==> src/rtl/id_ex_queue_if.sv <==
// id_ex_queue_if: decode-to-execute handshake and head-field bus.
// master = decode/execute side, slave = the queue itself.
interface id_ex_queue_if #(
  parameter int DATA_WIDTH = 16,
  parameter int ADDR_WIDTH = 8,
  parameter int REG_WIDTH  = 4,
  parameter int IMM_WIDTH  = 8,
  parameter int CV_WIDTH   = 11,
  parameter int DEPTH      = 2,
  parameter int CNT_WIDTH  = 16
);
  localparam int OPC_WIDTH   = DATA_WIDTH - 3 * REG_WIDTH;
  localparam int COUNT_WIDTH = $clog2(DEPTH + 1);

  // control and input side
  logic                   flush_i;
  logic                   in_valid_i;
  logic                   in_ready_o;
  logic [ADDR_WIDTH-1:0]  pc_i;
  logic [DATA_WIDTH-1:0]  instr_i;
  logic [CV_WIDTH-1:0]    ctrl_i;

  // head (execute) side
  logic                   out_valid_o;
  logic                   out_ready_i;
  logic [ADDR_WIDTH-1:0]  pc_o;
  logic [OPC_WIDTH-1:0]   opcode_o;
  logic [REG_WIDTH-1:0]   rs_o;
  logic [REG_WIDTH-1:0]   rt_o;
  logic [REG_WIDTH-1:0]   rd_o;
  logic [IMM_WIDTH-1:0]   imm_o;
  logic [CV_WIDTH-1:0]    ctrl_o;

  // status
  logic [COUNT_WIDTH-1:0] count_o;
  logic [CNT_WIDTH-1:0]   stall_cnt_o;
  logic [CNT_WIDTH-1:0]   flush_cnt_o;

  modport master (
    output flush_i, in_valid_i, pc_i, instr_i, ctrl_i, out_ready_i,
    input  in_ready_o, out_valid_o, pc_o, opcode_o, rs_o, rt_o, rd_o,
    input  imm_o, ctrl_o, count_o, stall_cnt_o, flush_cnt_o
  );

  modport slave (
    input  flush_i, in_valid_i, pc_i, instr_i, ctrl_i, out_ready_i,
    output in_ready_o, out_valid_o, pc_o, opcode_o, rs_o, rt_o, rd_o,
    output imm_o, ctrl_o, count_o, stall_cnt_o, flush_cnt_o
  );
endinterface

==> src/rtl/id_ex_queue.sv <==
// id_ex_queue: DEPTH-entry valid/ready buffer between decode and execute.
// Stores PC, raw instruction and control vector in a circular buffer and
// presents the sliced fields of the oldest entry. Empty queue drives an
// all-zero bubble. Flush and reset empty the queue at the next edge.
// Optional perf counters are built when ID_EX_QUEUE_PERF_EN is defined;
// otherwise stall_cnt_o and flush_cnt_o are tied to zero.
module id_ex_queue #(
  parameter int DATA_WIDTH = 16,
  parameter int ADDR_WIDTH = 8,
  parameter int REG_WIDTH  = 4,
  parameter int IMM_WIDTH  = 8,
  parameter int CV_WIDTH   = 11,
  parameter int DEPTH      = 2,
  parameter int CNT_WIDTH  = 16
) (
  input  logic        clk,
  input  logic        rst,
  id_ex_queue_if.slave bus
);
  localparam int PTR_WIDTH   = $clog2(DEPTH);
  localparam int COUNT_WIDTH = $clog2(DEPTH + 1);
  localparam int OPC_WIDTH   = DATA_WIDTH - 3 * REG_WIDTH;
  localparam logic [COUNT_WIDTH-1:0] FULL_COUNT = COUNT_WIDTH'(DEPTH);

  if (DEPTH < 2 || (DEPTH & (DEPTH - 1)) != 0) begin : g_depth_check
    $error("id_ex_queue: DEPTH must be a power of 2 and at least 2");
  end

  logic [ADDR_WIDTH-1:0]  pc_mem    [DEPTH];
  logic [DATA_WIDTH-1:0]  instr_mem [DEPTH];
  logic [CV_WIDTH-1:0]    ctrl_mem  [DEPTH];

  logic [PTR_WIDTH-1:0]   wr_ptr;
  logic [PTR_WIDTH-1:0]   rd_ptr;
  logic [COUNT_WIDTH-1:0] count;

  logic                   in_ready;
  logic                   out_valid;
  logic                   push;
  logic                   pop;

  logic [ADDR_WIDTH-1:0]  head_pc;
  logic [DATA_WIDTH-1:0]  head_instr;
  logic [CV_WIDTH-1:0]    head_ctrl;

  // ready/valid depend only on registered occupancy
  assign in_ready  = (count < FULL_COUNT);
  assign out_valid = (count != '0);
  assign push      = bus.in_valid_i & in_ready  & ~bus.flush_i;
  assign pop       = out_valid & bus.out_ready_i & ~bus.flush_i;

  // pointer and occupancy update; reset dominates flush
  always_ff @(posedge clk) begin
    if (rst) begin
      wr_ptr <= '0;
      rd_ptr <= '0;
      count  <= '0;
    end else if (bus.flush_i) begin
      wr_ptr <= '0;
      rd_ptr <= '0;
      count  <= '0;
    end else begin
      if (push) wr_ptr <= wr_ptr + 1'b1;
      if (pop)  rd_ptr <= rd_ptr + 1'b1;
      count <= count + COUNT_WIDTH'(push) - COUNT_WIDTH'(pop);
    end
  end

  // entry storage; contents are only observable while counted as valid
  always_ff @(posedge clk) begin
    if (push) begin
      pc_mem[wr_ptr]    <= bus.pc_i;
      instr_mem[wr_ptr] <= bus.instr_i;
      ctrl_mem[wr_ptr]  <= bus.ctrl_i;
    end
  end

  // head selection, zeroed when empty so the bubble carries no enables
  always_comb begin
    head_pc    = '0;
    head_instr = '0;
    head_ctrl  = '0;
    if (out_valid) begin
      head_pc    = pc_mem[rd_ptr];
      head_instr = instr_mem[rd_ptr];
      head_ctrl  = ctrl_mem[rd_ptr];
    end
  end

  assign bus.in_ready_o  = in_ready;
  assign bus.out_valid_o = out_valid;
  assign bus.count_o     = count;
  assign bus.pc_o        = head_pc;
  assign bus.ctrl_o      = head_ctrl;
  assign bus.opcode_o    = head_instr[DATA_WIDTH-1:3*REG_WIDTH];
  assign bus.rs_o        = head_instr[3*REG_WIDTH-1:2*REG_WIDTH];
  assign bus.rt_o        = head_instr[2*REG_WIDTH-1:REG_WIDTH];
  assign bus.rd_o        = head_instr[REG_WIDTH-1:0];
  assign bus.imm_o       = head_instr[IMM_WIDTH-1:0];

`ifdef ID_EX_QUEUE_PERF_EN
  localparam logic [CNT_WIDTH-1:0] CNT_MAX = '1;

  logic                 stall_event;
  logic [CNT_WIDTH-1:0] stall_cnt;
  logic [CNT_WIDTH-1:0] flush_cnt;
  logic [CNT_WIDTH:0]   flush_sum;

  assign stall_event = bus.in_valid_i & ~in_ready & ~bus.flush_i;
  assign flush_sum   = {1'b0, flush_cnt} + (CNT_WIDTH + 1)'(count);

  // saturating perf counters, cleared only by reset
  always_ff @(posedge clk) begin
    if (rst) begin
      stall_cnt <= '0;
      flush_cnt <= '0;
    end else begin
      if (stall_event && stall_cnt != CNT_MAX)
        stall_cnt <= stall_cnt + CNT_WIDTH'(1);
      if (bus.flush_i)
        flush_cnt <= flush_sum[CNT_WIDTH] ? CNT_MAX : flush_sum[CNT_WIDTH-1:0];
    end
  end

  assign bus.stall_cnt_o = stall_cnt;
  assign bus.flush_cnt_o = flush_cnt;
`else
  assign bus.stall_cnt_o = '0;
  assign bus.flush_cnt_o = '0;
`endif

endmodule
==> src/flat_wrapper.sv <==
// flat-port wrapper written by rule: the top's interface ports become plain ports
module id_ex_queue_flat 
#(
  parameter int DATA_WIDTH = 16,
  parameter int ADDR_WIDTH = 8,
  parameter int REG_WIDTH  = 4,
  parameter int IMM_WIDTH  = 8,
  parameter int CV_WIDTH   = 11,
  parameter int DEPTH      = 2,
  parameter int CNT_WIDTH  = 16
)
  (clk, rst, bus_flush_i, bus_in_valid_i, bus_pc_i, bus_instr_i, bus_ctrl_i, bus_out_ready_i, bus_in_ready_o, bus_out_valid_o, bus_pc_o, bus_opcode_o, bus_rs_o, bus_rt_o, bus_rd_o, bus_imm_o, bus_ctrl_o, bus_count_o, bus_stall_cnt_o, bus_flush_cnt_o);
  id_ex_queue_if #(.DATA_WIDTH(DATA_WIDTH), .ADDR_WIDTH(ADDR_WIDTH), .REG_WIDTH(REG_WIDTH), .IMM_WIDTH(IMM_WIDTH), .CV_WIDTH(CV_WIDTH), .DEPTH(DEPTH), .CNT_WIDTH(CNT_WIDTH)) bus_i ();
  input  logic clk;
  input  logic rst;
  input wire logic [$bits(bus_i.flush_i)-1:0] bus_flush_i;
  input wire logic [$bits(bus_i.in_valid_i)-1:0] bus_in_valid_i;
  input wire logic [$bits(bus_i.pc_i)-1:0] bus_pc_i;
  input wire logic [$bits(bus_i.instr_i)-1:0] bus_instr_i;
  input wire logic [$bits(bus_i.ctrl_i)-1:0] bus_ctrl_i;
  input wire logic [$bits(bus_i.out_ready_i)-1:0] bus_out_ready_i;
  output wire logic [$bits(bus_i.in_ready_o)-1:0] bus_in_ready_o;
  output wire logic [$bits(bus_i.out_valid_o)-1:0] bus_out_valid_o;
  output wire logic [$bits(bus_i.pc_o)-1:0] bus_pc_o;
  output wire logic [$bits(bus_i.opcode_o)-1:0] bus_opcode_o;
  output wire logic [$bits(bus_i.rs_o)-1:0] bus_rs_o;
  output wire logic [$bits(bus_i.rt_o)-1:0] bus_rt_o;
  output wire logic [$bits(bus_i.rd_o)-1:0] bus_rd_o;
  output wire logic [$bits(bus_i.imm_o)-1:0] bus_imm_o;
  output wire logic [$bits(bus_i.ctrl_o)-1:0] bus_ctrl_o;
  output wire logic [$bits(bus_i.count_o)-1:0] bus_count_o;
  output wire logic [$bits(bus_i.stall_cnt_o)-1:0] bus_stall_cnt_o;
  output wire logic [$bits(bus_i.flush_cnt_o)-1:0] bus_flush_cnt_o;
  assign bus_i.flush_i = bus_flush_i;
  assign bus_i.in_valid_i = bus_in_valid_i;
  assign bus_i.pc_i = bus_pc_i;
  assign bus_i.instr_i = bus_instr_i;
  assign bus_i.ctrl_i = bus_ctrl_i;
  assign bus_i.out_ready_i = bus_out_ready_i;
  assign bus_in_ready_o = bus_i.in_ready_o;
  assign bus_out_valid_o = bus_i.out_valid_o;
  assign bus_pc_o = bus_i.pc_o;
  assign bus_opcode_o = bus_i.opcode_o;
  assign bus_rs_o = bus_i.rs_o;
  assign bus_rt_o = bus_i.rt_o;
  assign bus_rd_o = bus_i.rd_o;
  assign bus_imm_o = bus_i.imm_o;
  assign bus_ctrl_o = bus_i.ctrl_o;
  assign bus_count_o = bus_i.count_o;
  assign bus_stall_cnt_o = bus_i.stall_cnt_o;
  assign bus_flush_cnt_o = bus_i.flush_cnt_o;
  id_ex_queue #(.DATA_WIDTH(DATA_WIDTH), .ADDR_WIDTH(ADDR_WIDTH), .REG_WIDTH(REG_WIDTH), .IMM_WIDTH(IMM_WIDTH), .CV_WIDTH(CV_WIDTH), .DEPTH(DEPTH), .CNT_WIDTH(CNT_WIDTH)) u_core (.clk(clk), .rst(rst), .bus(bus_i));
endmodule
==> config.mk <==
export PLATFORM = ihp-sg13g2
export DESIGN_NAME = id_ex_queue_flat
export DESIGN_NICKNAME = d
export VERILOG_FILES = /design/src/rtl/id_ex_queue_if.sv /design/src/rtl/id_ex_queue.sv /design/src/flat_wrapper.sv
export SDC_FILE = /design/constraint.sdc
export NUM_CORES = 1
export LEC_CHECK = 0
export ABC_CLOCK_PERIOD_IN_PS = 1100
export BUFFER_PORTS_ARGS = -buffer_cell sg13g2_buf_1
export CAP_MARGIN = 20
export CORE_MARGIN = 25
export CORE_UTILIZATION = 49
export CTS_BUF_LIST = sg13g2_buf_8
export CTS_CLUSTER_DIAMETER = 30
export CTS_CLUSTER_SIZE = 6
export DETAILED_ROUTE_END_ITERATION = 12
export GPL_TIMING_DRIVEN = 0
export PLACE_DENSITY = 0.8
export SYNTH_ARGS = -nofsm -noshare
export SYNTH_HDL_FRONTEND = slang
export SYNTH_SLANG_ARGS = --single-unit
==> constraint.sdc <==
create_clock -name clk -period 1.1 [get_ports clk]
set_clock_uncertainty 0.15 [all_clocks]
set_input_delay 0.055 -clock clk [delete_from_list [all_inputs] [get_ports clk]]
set_output_delay 0.055 -clock clk [all_outputs]
set_load 0.01 [all_outputs]
==> results of run 1 <==
-- final timing paths --
kind | start | endpoint | slack [ps] | cells past startpoint
max | flop | bus_ctrl_o[4] | -200 | 6
min | bus_flush_i | u_core.bus.count_o[0] | 30 | 3
max reg2reg | u_core.bus.count_o[1] | u_core.instr_mem[0][15] | -90 | 6
min reg2reg | u_core.instr_mem[0][11] | u_core.instr_mem[0][11] | 170 | 1
-- worst max-delay path, delay by kind of cell (launching register included) --
kind / cells / cell delay (ps)
AOI/OAI and AO/OA: 1 / 90
buffers and inverters: 4 / 450
DFF: 1 / 260
and+or+nand+nor: 1 / 60
-- sequential cells by signal (all words and copies together), names as in the netlist, named ones only --
name and flops:
u_core.instr_mem 32, u_core.ctrl_mem 22, u_core.pc_mem 16, u_core.bus.count_o 2, u_core.rd_ptr 1, u_core.wr_ptr 1
-- what timing repair did --
item,CTS,global route
cloned,0,0
hold buffers,38,0
endpoints found under the setup margin,112,115
pin swaps,12,7
gates resized for setup,139,41
hold endpoints to repair,75,0
setup buffers,24,13
-- final cells by class --
cell class	instances	area, um2	area share
Sequential cell	75	3680	0.341
Multi-Input combinational cell	194	2520	0.234
Timing Repair Buffer	176	2500	0.232
Buffer	58	869	0.0805
Tie cell	107	777	0.0719
Clock buffer	17	401	0.0371
Clock inverter	5	27.2	0.00252
Inverter	3	21.8	0.00202
-- power groups by stage --
stage	Clock [uW]	Combinational, uW	Sequential [uW]
final	1870	1060	4620
after global placement	0	722	4600
after floorplan	0	588	4550
after global routing	2010	1150	4660
after CTS	1880	973	4610
after detailed placement	0	760	4620
-- Yosys cell counts --
library cell and instances:
a21oi_1 36, buf_1 51, tiehi 1, buf_8 2, a22oi_1 1, or2_1 1
nor2_1 4, nor2b_1 2, xor2_1 1, nor3_2 2, mux2_2 11, o21ai_1 2
buf_16 6, nand2_1 35, inv_1 3, nand2b_1 36, tielo 1, dfrbpq_1 75
nand2b_2 1, xnor2_1 1, mux2_1 60, nor2_2 1
-- through the flow --
step / instance area [um2] / setup WS, ps / total power, uW / hold WS (ps) / std cells
global route: 10800 / -258 / 7810 / 35.4 / 635
floorplan: 7540 / 1.53 / 5140 / 33.4 / 438
finish: 10800 / -197 / 7540 / 29.9 / 635
CTS: 10400 / -121 / 7460 / 13.9 / 624
detailed placement: 8290 / -375 / 5380 / 109 / 541
global placement: 8170 / -87.4 / 5320 / 105 / 524
-- metal layers --
metal	part of all wire	wire, um	track usage
Metal2	0.57	9500	0.200
Metal3	0.41	6900	0.118
Metal4	0.020	328	0
Metal5	0	0	0
-- cell families after synthesis --
| group | after synthesis |
|---|---|
| AO/OA/AOI/OAI | 39 |
| XOR/XNOR | 2 |
| buffers and inverters | 62 |
| flip-flops | 75 |
| multiplexers | 71 |
| other | 2 |
| AND/OR/NAND/NOR | 82 |
==> flow_metrics.py, run 1 <==
metrics = {
    "synth": {
        "avgSynthCellArea_um2": 20.4,
        "synth.top_cell.area_share": 0.542,
        "syn_inst": 333,
        "synthTopCellsByArea": "dfrbpq_1 (54%), mux2_1 (16%), buf_1 (5.5%)",
        "synth.distinct_cells": 22,
        "synth_xor_area_frac": 0.00428,
        "ys_warn_count": 1,
        "synth_compound_area_frac": 0.0524,
        "syn-cell-area_mm2": 0.00678,
        "synth_comb_area_leader": "multiplexers",
        "synth_seq_cells": 75,
        "synth.mux.area_fraction": 0.193,
        "yosysSeqAreaShare": 0.542,
        "synth-simple-area-share": 0.102,
        "synth_top_area_cell": "dfrbpq_1",
    },
    "power_and_ir_drop": {
        "internal-power_uw": 6210,
        "power_density_mw_per_mm2": 698,
        "switching_power_uw": 1330,
        "pwr-share-clk": 0.248,
        "p_seq_frac": 0.612,
        "combPwrFrac": 0.140,
        "sw_frac_of_total": 0.177,
        "p_leak_uw": 0.278,
        "ir_drop_mv": 22.5,
    },
    "routing": {
        "ant_nets": 0,
        "routed_wl_mm": 16.7,
        "drc": 0,
        "vias": 3065,
        "detail_route.wl_per_cell_um": 26.4,
        "vias_per_cell": 4.83,
        "drt-initial-drc-count": 153,
        "first_pass_iters": 4,
    },
    "clocking": {
        "clockBufferDepth": 2,
        "cts_tree": "done",
        "cts.sinks": 75,
        "clockRootBuffer": "buf_8",
        "clkTransAtPathRegs_ps": 30,
        "insertion_delay_ps": 220,
        "cts_buffers": 17,
        "h-tree-depth": 4,
    },
    "worst_setup_path": {
        "cp.required_ps": 890,
        "crit_path_max_fanout": 8,
        "slowest_stage": "dfrbpq_2",
        "worstPathArrival_ps": 1090,
        "endpoint_kind": "primary output",
        "cp-start-kind": "flop",
        "path_class": "reg -> out",
        "slowest_delay_ps": 260,
        "crit_path_cell_trace": "buf_1, buf_8, buf_4, nand2_1, a21oi_1, buf_2",
    },
    "finish": {
        "final_nets": 672,
        "antennaDiodeCount": 0,
        "area_growth_pct": 59.2,
        "fillers": 461,
        "final_cell_mix": "buf_1 (107), tiehi (75), dfrbpq_1 (72)",
        "drive_above_1_share": 0.243,
        "final_common_cell": "buf_1",
        "final_util": 0.813,
    },
    "floorplan": {
        "die-area_mm2": 0.0281,
        "die_y_um": 168,
        "pin_count": 119,
        "num_rows": 30,
        "num_tap_cells": 0,
        "coreArea_mm2": 0.0133,
        "initial_core_util": 0.511,
        "die_w_um": 168,
    },
    "sta": {
        "hold_viol": 0,
        "fin_ws_ps": -197,
        "period_needed_ps": 1300,
        "relSlewSlack": 0.945,
        "slew_violations": 0,
        "grt_setup_unrepaired": "yes",
        "setup_tns_ps": -7240,
        "worstMarginPinSlew_ps": 137,
        "fmax_mhz": 771,
        "drv_fanout": 1,
        "post-route-period-util": 1.18,
        "setup_viol": 102,
    },
    "grt": {
        "first_global_vias": 3215,
        "antenna_found_initial": 0,
        "grt_pass1_wl_mm": 24.1,
        "grt_max_degree": 17,
        "gr-total-overflow": 0,
        "grt_use_total": 0.0774,
    },
    "status": {
        "violations": "fanout limit, setup timing",
        "status": "finished with violations",
    },
    "placement": {
        "portBuffers": 86,
        "dp_hpwl_mm": 11.8,
        "gp_congestion": 0.575,
    },
    "worst_hold_path": {
        "hp-class": "in -> reg",
    },
    "run": {
        "drv_cap": 0,
    },
}
(Power assumes the default switching activity.)
==> run 2, diff against run 1 <==
--- a/config.mk
+++ b/config.mk
@@ -12,10 +12,10 @@
 export CORE_UTILIZATION = 49
 export CTS_BUF_LIST = sg13g2_buf_8
 export CTS_CLUSTER_DIAMETER = 30
-export CTS_CLUSTER_SIZE = 6
 export DETAILED_ROUTE_END_ITERATION = 12
 export GPL_TIMING_DRIVEN = 0
 export PLACE_DENSITY = 0.8
+export SKIP_CTS_REPAIR_TIMING = 1
 export SYNTH_ARGS = -nofsm -noshare
 export SYNTH_HDL_FRONTEND = slang
 export SYNTH_SLANG_ARGS = --single-unit
==> run 2 against run 1 <==
Effect of this change:
- the flow still finishes with violations (fanout limit, setup timing)
- via count decreased by 3.2%
- register-to-register slack got worse by 20 ps
- first-iteration DRC count decreased by 11%
- critical path type is now in -> reg
- clock power about the same
- power is 1.4% lower
- combinational power down 7%
==> flow_metrics.py, run 2 (same netlist as run 1, synthesis figures left out) <==
metrics = {
    "finish": {
        "final_nets": 662,
        "antennaDiodeCount": 0,
        "final_cell_mix": "buf_1 (116), tiehi (75), dfrbpq_1 (72)",
        "drive_above_1_share": 0.194,
        "final_util": 0.782,
        "area_growth_pct": 53.2,
        "reg_top3": "u_core.instr_mem (32), u_core.ctrl_mem (22), u_core.pc_mem (16)",
        "largest_register_ffs": 32,
        "fillers": 511,
        "final_common_cell": "buf_1",
        "largest_register": "u_core.instr_mem",
    },
    "routing": {
        "first_pass_iters": 4,
        "drt-initial-drc-count": 136,
        "metal2Wirelength_mm": 8.62,
        "highest_layer": "Metal4",
        "dr_wl_metal3_mm": 6.64,
        "drc": 0,
        "detail_route.wl_per_cell_um": 24.8,
        "vias_per_cell": 4.75,
        "vias": 2967,
        "ant_nets": 0,
        "routed_wl_mm": 15.5,
        "wl_metal4_um": 235,
    },
    "floorplan": {
        "die_w_um": 168,
        "num_rows": 30,
        "die_y_um": 168,
        "coreArea_mm2": 0.0133,
        "initial_core_util": 0.511,
        "die-area_mm2": 0.0281,
        "num_tap_cells": 0,
        "pin_count": 119,
    },
    "worst_setup_path": {
        "endpoint_kind": "flop",
        "cp-start-kind": "primary input",
        "crit_path_max_fanout": 8,
        "worstPathArrival_ps": 1190,
        "path_class": "in -> reg",
        "cp.required_ps": 1060,
    },
    "clocking": {
        "cts_buffers": 17,
        "clockBufferDepth": 2,
        "clkTransAtPathRegs_ps": 30,
        "h-tree-depth": 4,
        "insertion_delay_ps": 220,
        "clockRootBuffer": "buf_8",
        "cts_tree": "done",
        "cts.sinks": 75,
    },
    "placement": {
        "dp_hpwl_mm": 11.8,
        "portBuffers": 86,
        "gp_congestion": 0.575,
    },
    "sta": {
        "whs_ps": 1.05,
        "relSlewSlack": 0.933,
        "hold_viol": 0,
        "drv_fanout": 1,
        "worstMarginPinSlew_ps": 169,
        "fmax_mhz": 809,
        "slew_violations": 0,
        "grt_setup_unrepaired": "yes",
        "setup_viol": 112,
        "post-route-period-util": 1.12,
        "period_needed_ps": 1240,
        "fin_ws_ps": -136,
    },
    "power_and_ir_drop": {
        "p_total_uw": 7440,
        "power_density_mw_per_mm2": 716,
        "ir_drop_mv": 9.96,
        "p_leak_uw": 0.289,
    },
    "grt": {
        "grt_use_total": 0.0694,
        "grt_max_degree": 17,
        "first_global_vias": 2884,
        "grt_pass1_wl_mm": 21.2,
        "gr-total-overflow": 0,
        "antenna_found_initial": 0,
    },
    "status": {
        "violations": "fanout limit, setup timing",
        "status": "finished with violations",
    },
    "run": {
        "drv_cap": 0,
    },
    "worst_hold_path": {
        "hp-class": "in -> reg",
    },
}
-- run 2: metal layers --
| layer | vias to the layer above | global-route usage |
|---|---|---|
| Metal5 | - | 0 |
| Metal4 | 0 | 0 |
| Metal3 | 44 | 0.113 |
| Metal2 | 1304 | 0.170 |
| Metal1 | 1619 | - |
-- run 2: layout make-up --
class	instances	area, um2	area share
tie	107	777	0.0748
multi-input combinational	194	2460	0.237
inverter	3	16.3	0.00157
timing repair buffer	166	2250	0.217
clock buffer	17	401	0.0386
clock inverter	5	27.2	0.00262
buffer	58	773	0.0744
sequential	75	3680	0.354
-- run 2: final timing paths --
| check | from | to | slack [ps] | depth (start not counted) |
|---|---|---|---|---|
| setup / recovery | bus_in_valid_i | u_core.ctrl_mem[1][4] | -140 | 8 |
| hold / removal | bus_out_ready_i | u_core.rd_ptr | 1 | 4 |
| setup reg to reg | u_core.bus.count_o[1] | u_core.ctrl_mem[1][4] | -110 | 6 |
| hold reg to reg | u_core.instr_mem[1][8] | u_core.instr_mem[1][8] | 170 | 1 |
-- run 2: worst max-delay path: stages --
cell and delay, ps:
buf_1 50, dlygate4sd3_1 400, nand2b_2 100, nor3_2 130, buf_8 120, buf_1 90
buf_8 80, mux2_2 160
-- run 2: report_power, final --
| part | total (uW) | internal, uW | switching (uW) |
|---|---|---|---|
| logic | 990 | 631 | 358 |
| clock network | 1850 | 1140 | 717 |
| registers | 4600 | 4400 | 195 |
-- run 2: through the flow --
step / area (um2) / TNS [ps] / setup slack (ps) / cells
after CTS: 8720 / -35740 / -500 / 563
after global routing: 10400 / -17480 / -220 / 625
after floorplan: 7540 / 0 / 1.53 / 438
after global placement: 8170 / -3220 / -87.4 / 524
final: 10400 / -9200 / -136 / 625
after detailed placement: 8290 / -23850 / -375 / 541
==> run 3, diff against run 2 <==
--- a/config.mk
+++ b/config.mk
@@ -15,6 +15,7 @@
 export DETAILED_ROUTE_END_ITERATION = 12
 export GPL_TIMING_DRIVEN = 0
 export PLACE_DENSITY = 0.8
+export REMOVE_ABC_BUFFERS = 1
 export SKIP_CTS_REPAIR_TIMING = 1
 export SYNTH_ARGS = -nofsm -noshare
 export SYNTH_HDL_FRONTEND = slang
==> run 3 against run 2 <==
Effect of this change:
- the flow finishes with violations (hold timing, fanout limit, setup timing)
- routed wire length down 4.0%
- global-route usage down 0.48 points
- setup slack improved by 41 ps
- critical path type is now reg -> reg
==> flow_metrics.py, run 3 (same netlist as run 1, synthesis figures left out) <==
metrics = {
    "routing": {
        "routed_wl_mm": 14.9,
        "dr_wl_metal3_mm": 6.33,
        "first_pass_iters": 4,
        "detail_route.wl_per_cell_um": 25.7,
        "drc": 0,
        "highest_layer": "Metal5",
        "ant_nets": 0,
        "vias": 2760,
        "drt-initial-drc-count": 88,
        "vias_per_cell": 4.77,
        "metal2Wirelength_mm": 8.48,
        "wl_metal4_um": 53,
    },
    "sta": {
        "fin_ws_ps": -95.2,
        "slew_violations": 0,
        "drv_fanout": 1,
        "hold_viol": 2,
        "relSlewSlack": 0.945,
        "setup_viol": 91,
        "fmax_mhz": 837,
        "period_needed_ps": 1200,
        "whs_ps": -96.3,
        "worstMarginPinSlew_ps": 139,
        "post-route-period-util": 1.09,
        "grt_setup_unrepaired": "yes",
    },
    "worst_hold_path": {
        "worstHoldStart": "bus_ctrl_i[2]",
        "hp-class": "in -> reg",
        "hold_depth": 2,
    },
    "placement": {
        "place_area_mm2": 0.00768,
        "dp_hpwl_mm": 10.7,
        "dp_cells": 493,
        "portBuffers": 86,
        "gp_congestion": 0.555,
    },
    "clocking": {
        "cts.sinks": 75,
        "cts_buffers": 17,
        "clockRootBuffer": "buf_8",
        "clockBufferDepth": 2,
        "cts_tree": "done",
        "insertion_delay_ps": 220,
        "clkTransAtPathRegs_ps": 30,
        "h-tree-depth": 4,
    },
    "grt": {
        "gr-total-overflow": 0,
        "grt_use_total": 0.0645,
        "first_global_vias": 2744,
        "antenna_found_initial": 0,
        "grt_max_degree": 17,
        "grt_pass1_wl_mm": 20.0,
    },
    "worst_setup_path": {
        "cp.required_ps": 1050,
        "crit_start": "u_core.bus.count_o[1]",
        "cp-start-kind": "flop",
        "endpoint_kind": "flop",
        "r2r-start": "u_core.bus.count_o[1]",
        "crit_path_max_fanout": 8,
        "worstPathArrival_ps": 1150,
        "path_class": "reg -> reg",
        "r2r_cells": 6,
    },
    "run": {
        "drv_cap": 0,
    },
    "floorplan": {
        "die_w_um": 168,
        "num_tap_cells": 0,
        "die-area_mm2": 0.0281,
        "die_y_um": 168,
        "coreArea_mm2": 0.0133,
        "num_rows": 30,
        "initial_core_util": 0.511,
        "pin_count": 119,
    },
    "finish": {
        "finalInstanceArea_mm2": 0.0101,
        "multi_input_area_mm2": 0.00253,
        "stdcell_count": 579,
        "fillers": 514,
        "final_nets": 616,
        "final_cell_mix": "tiehi (75), dfrbpq_1 (72), buf_1 (64)",
        "final_common_cell": "tiehi",
        "largest_register": "u_core.instr_mem",
        "drive_above_1_share": 0.240,
        "largest_register_ffs": 32,
        "area_growth_pct": 48.3,
        "reg_top3": "u_core.instr_mem (32), u_core.ctrl_mem (22), u_core.pc_mem (16)",
        "seq_area_mm2": 0.00368,
        "antennaDiodeCount": 0,
    },
    "power_and_ir_drop": {
        "power_density_mw_per_mm2": 737,
        "p_leak_uw": 0.306,
        "ir_drop_mv": 14.3,
    },
    "status": {
        "violations": "hold timing, fanout limit, setup timing",
        "status": "finished with violations",
    },
}
run 3: cell count changes in the layout (fill, tap and decap cells not counted), moves of 2 or more:
cell,before,now
buf_1,116,64
buf_4,5,2
buf_2,32,42
a21oi_1,25,12
buf_16,19,17
a21oi_2,11,24
run 3: path summary, 6_finish.rpt:
path	to	slack, ps
setup reg to reg	u_core.ctrl_mem[1][2]	-100
setup / recovery	u_core.ctrl_mem[1][2]	-100
hold / removal	u_core.ctrl_mem[0][2]	-100
hold reg to reg	u_core.instr_mem[1][9]	170
run 3: final cells by class:
cell class	count	share of cell area
Clock inverter	5	0.00271
Sequential cell	75	0.366
Timing Repair Buffer	178	0.261
Multi-Input combinational cell	194	0.251
Tie cell	107	0.0772
Clock buffer	17	0.0399
Inverter	3	0.00162
run 3: per-stage QoR:
stage	worst slack (ps)	utilization	power, uW	hold slack [ps]	TNS (ps)
after floorplan	-754	-	5080	33.4	-53700
after global placement	-1270	0.563	5260	107	-108420
after detailed placement	-655	0.578	5310	112	-33120
after CTS	-670	0.611	7160	-125	-44210
after global routing	-159	0.757	7700	-121	-11880
final	-95.2	0.757	7410	-96.3	-5600
run 3: layer usage:
metal   GRT usage  vias to the layer above
Metal1          -                     1517
Metal2      0.158                     1222
Metal3      0.105                       19
Metal4          0                        2
Metal5          0                        -
run 3: worst max-delay path, stage by stage (launching register included):
cell and delay, ps:
dfrbpq_2 200, nand2b_2 150, nor3_2 140, buf_8 120, buf_16 80, buf_16 70, mux2_2 170
run 3: report_power, final:
group	internal [uW]	switching, uW
sequential	4400	200
clock	1140	703
combinational	606	362
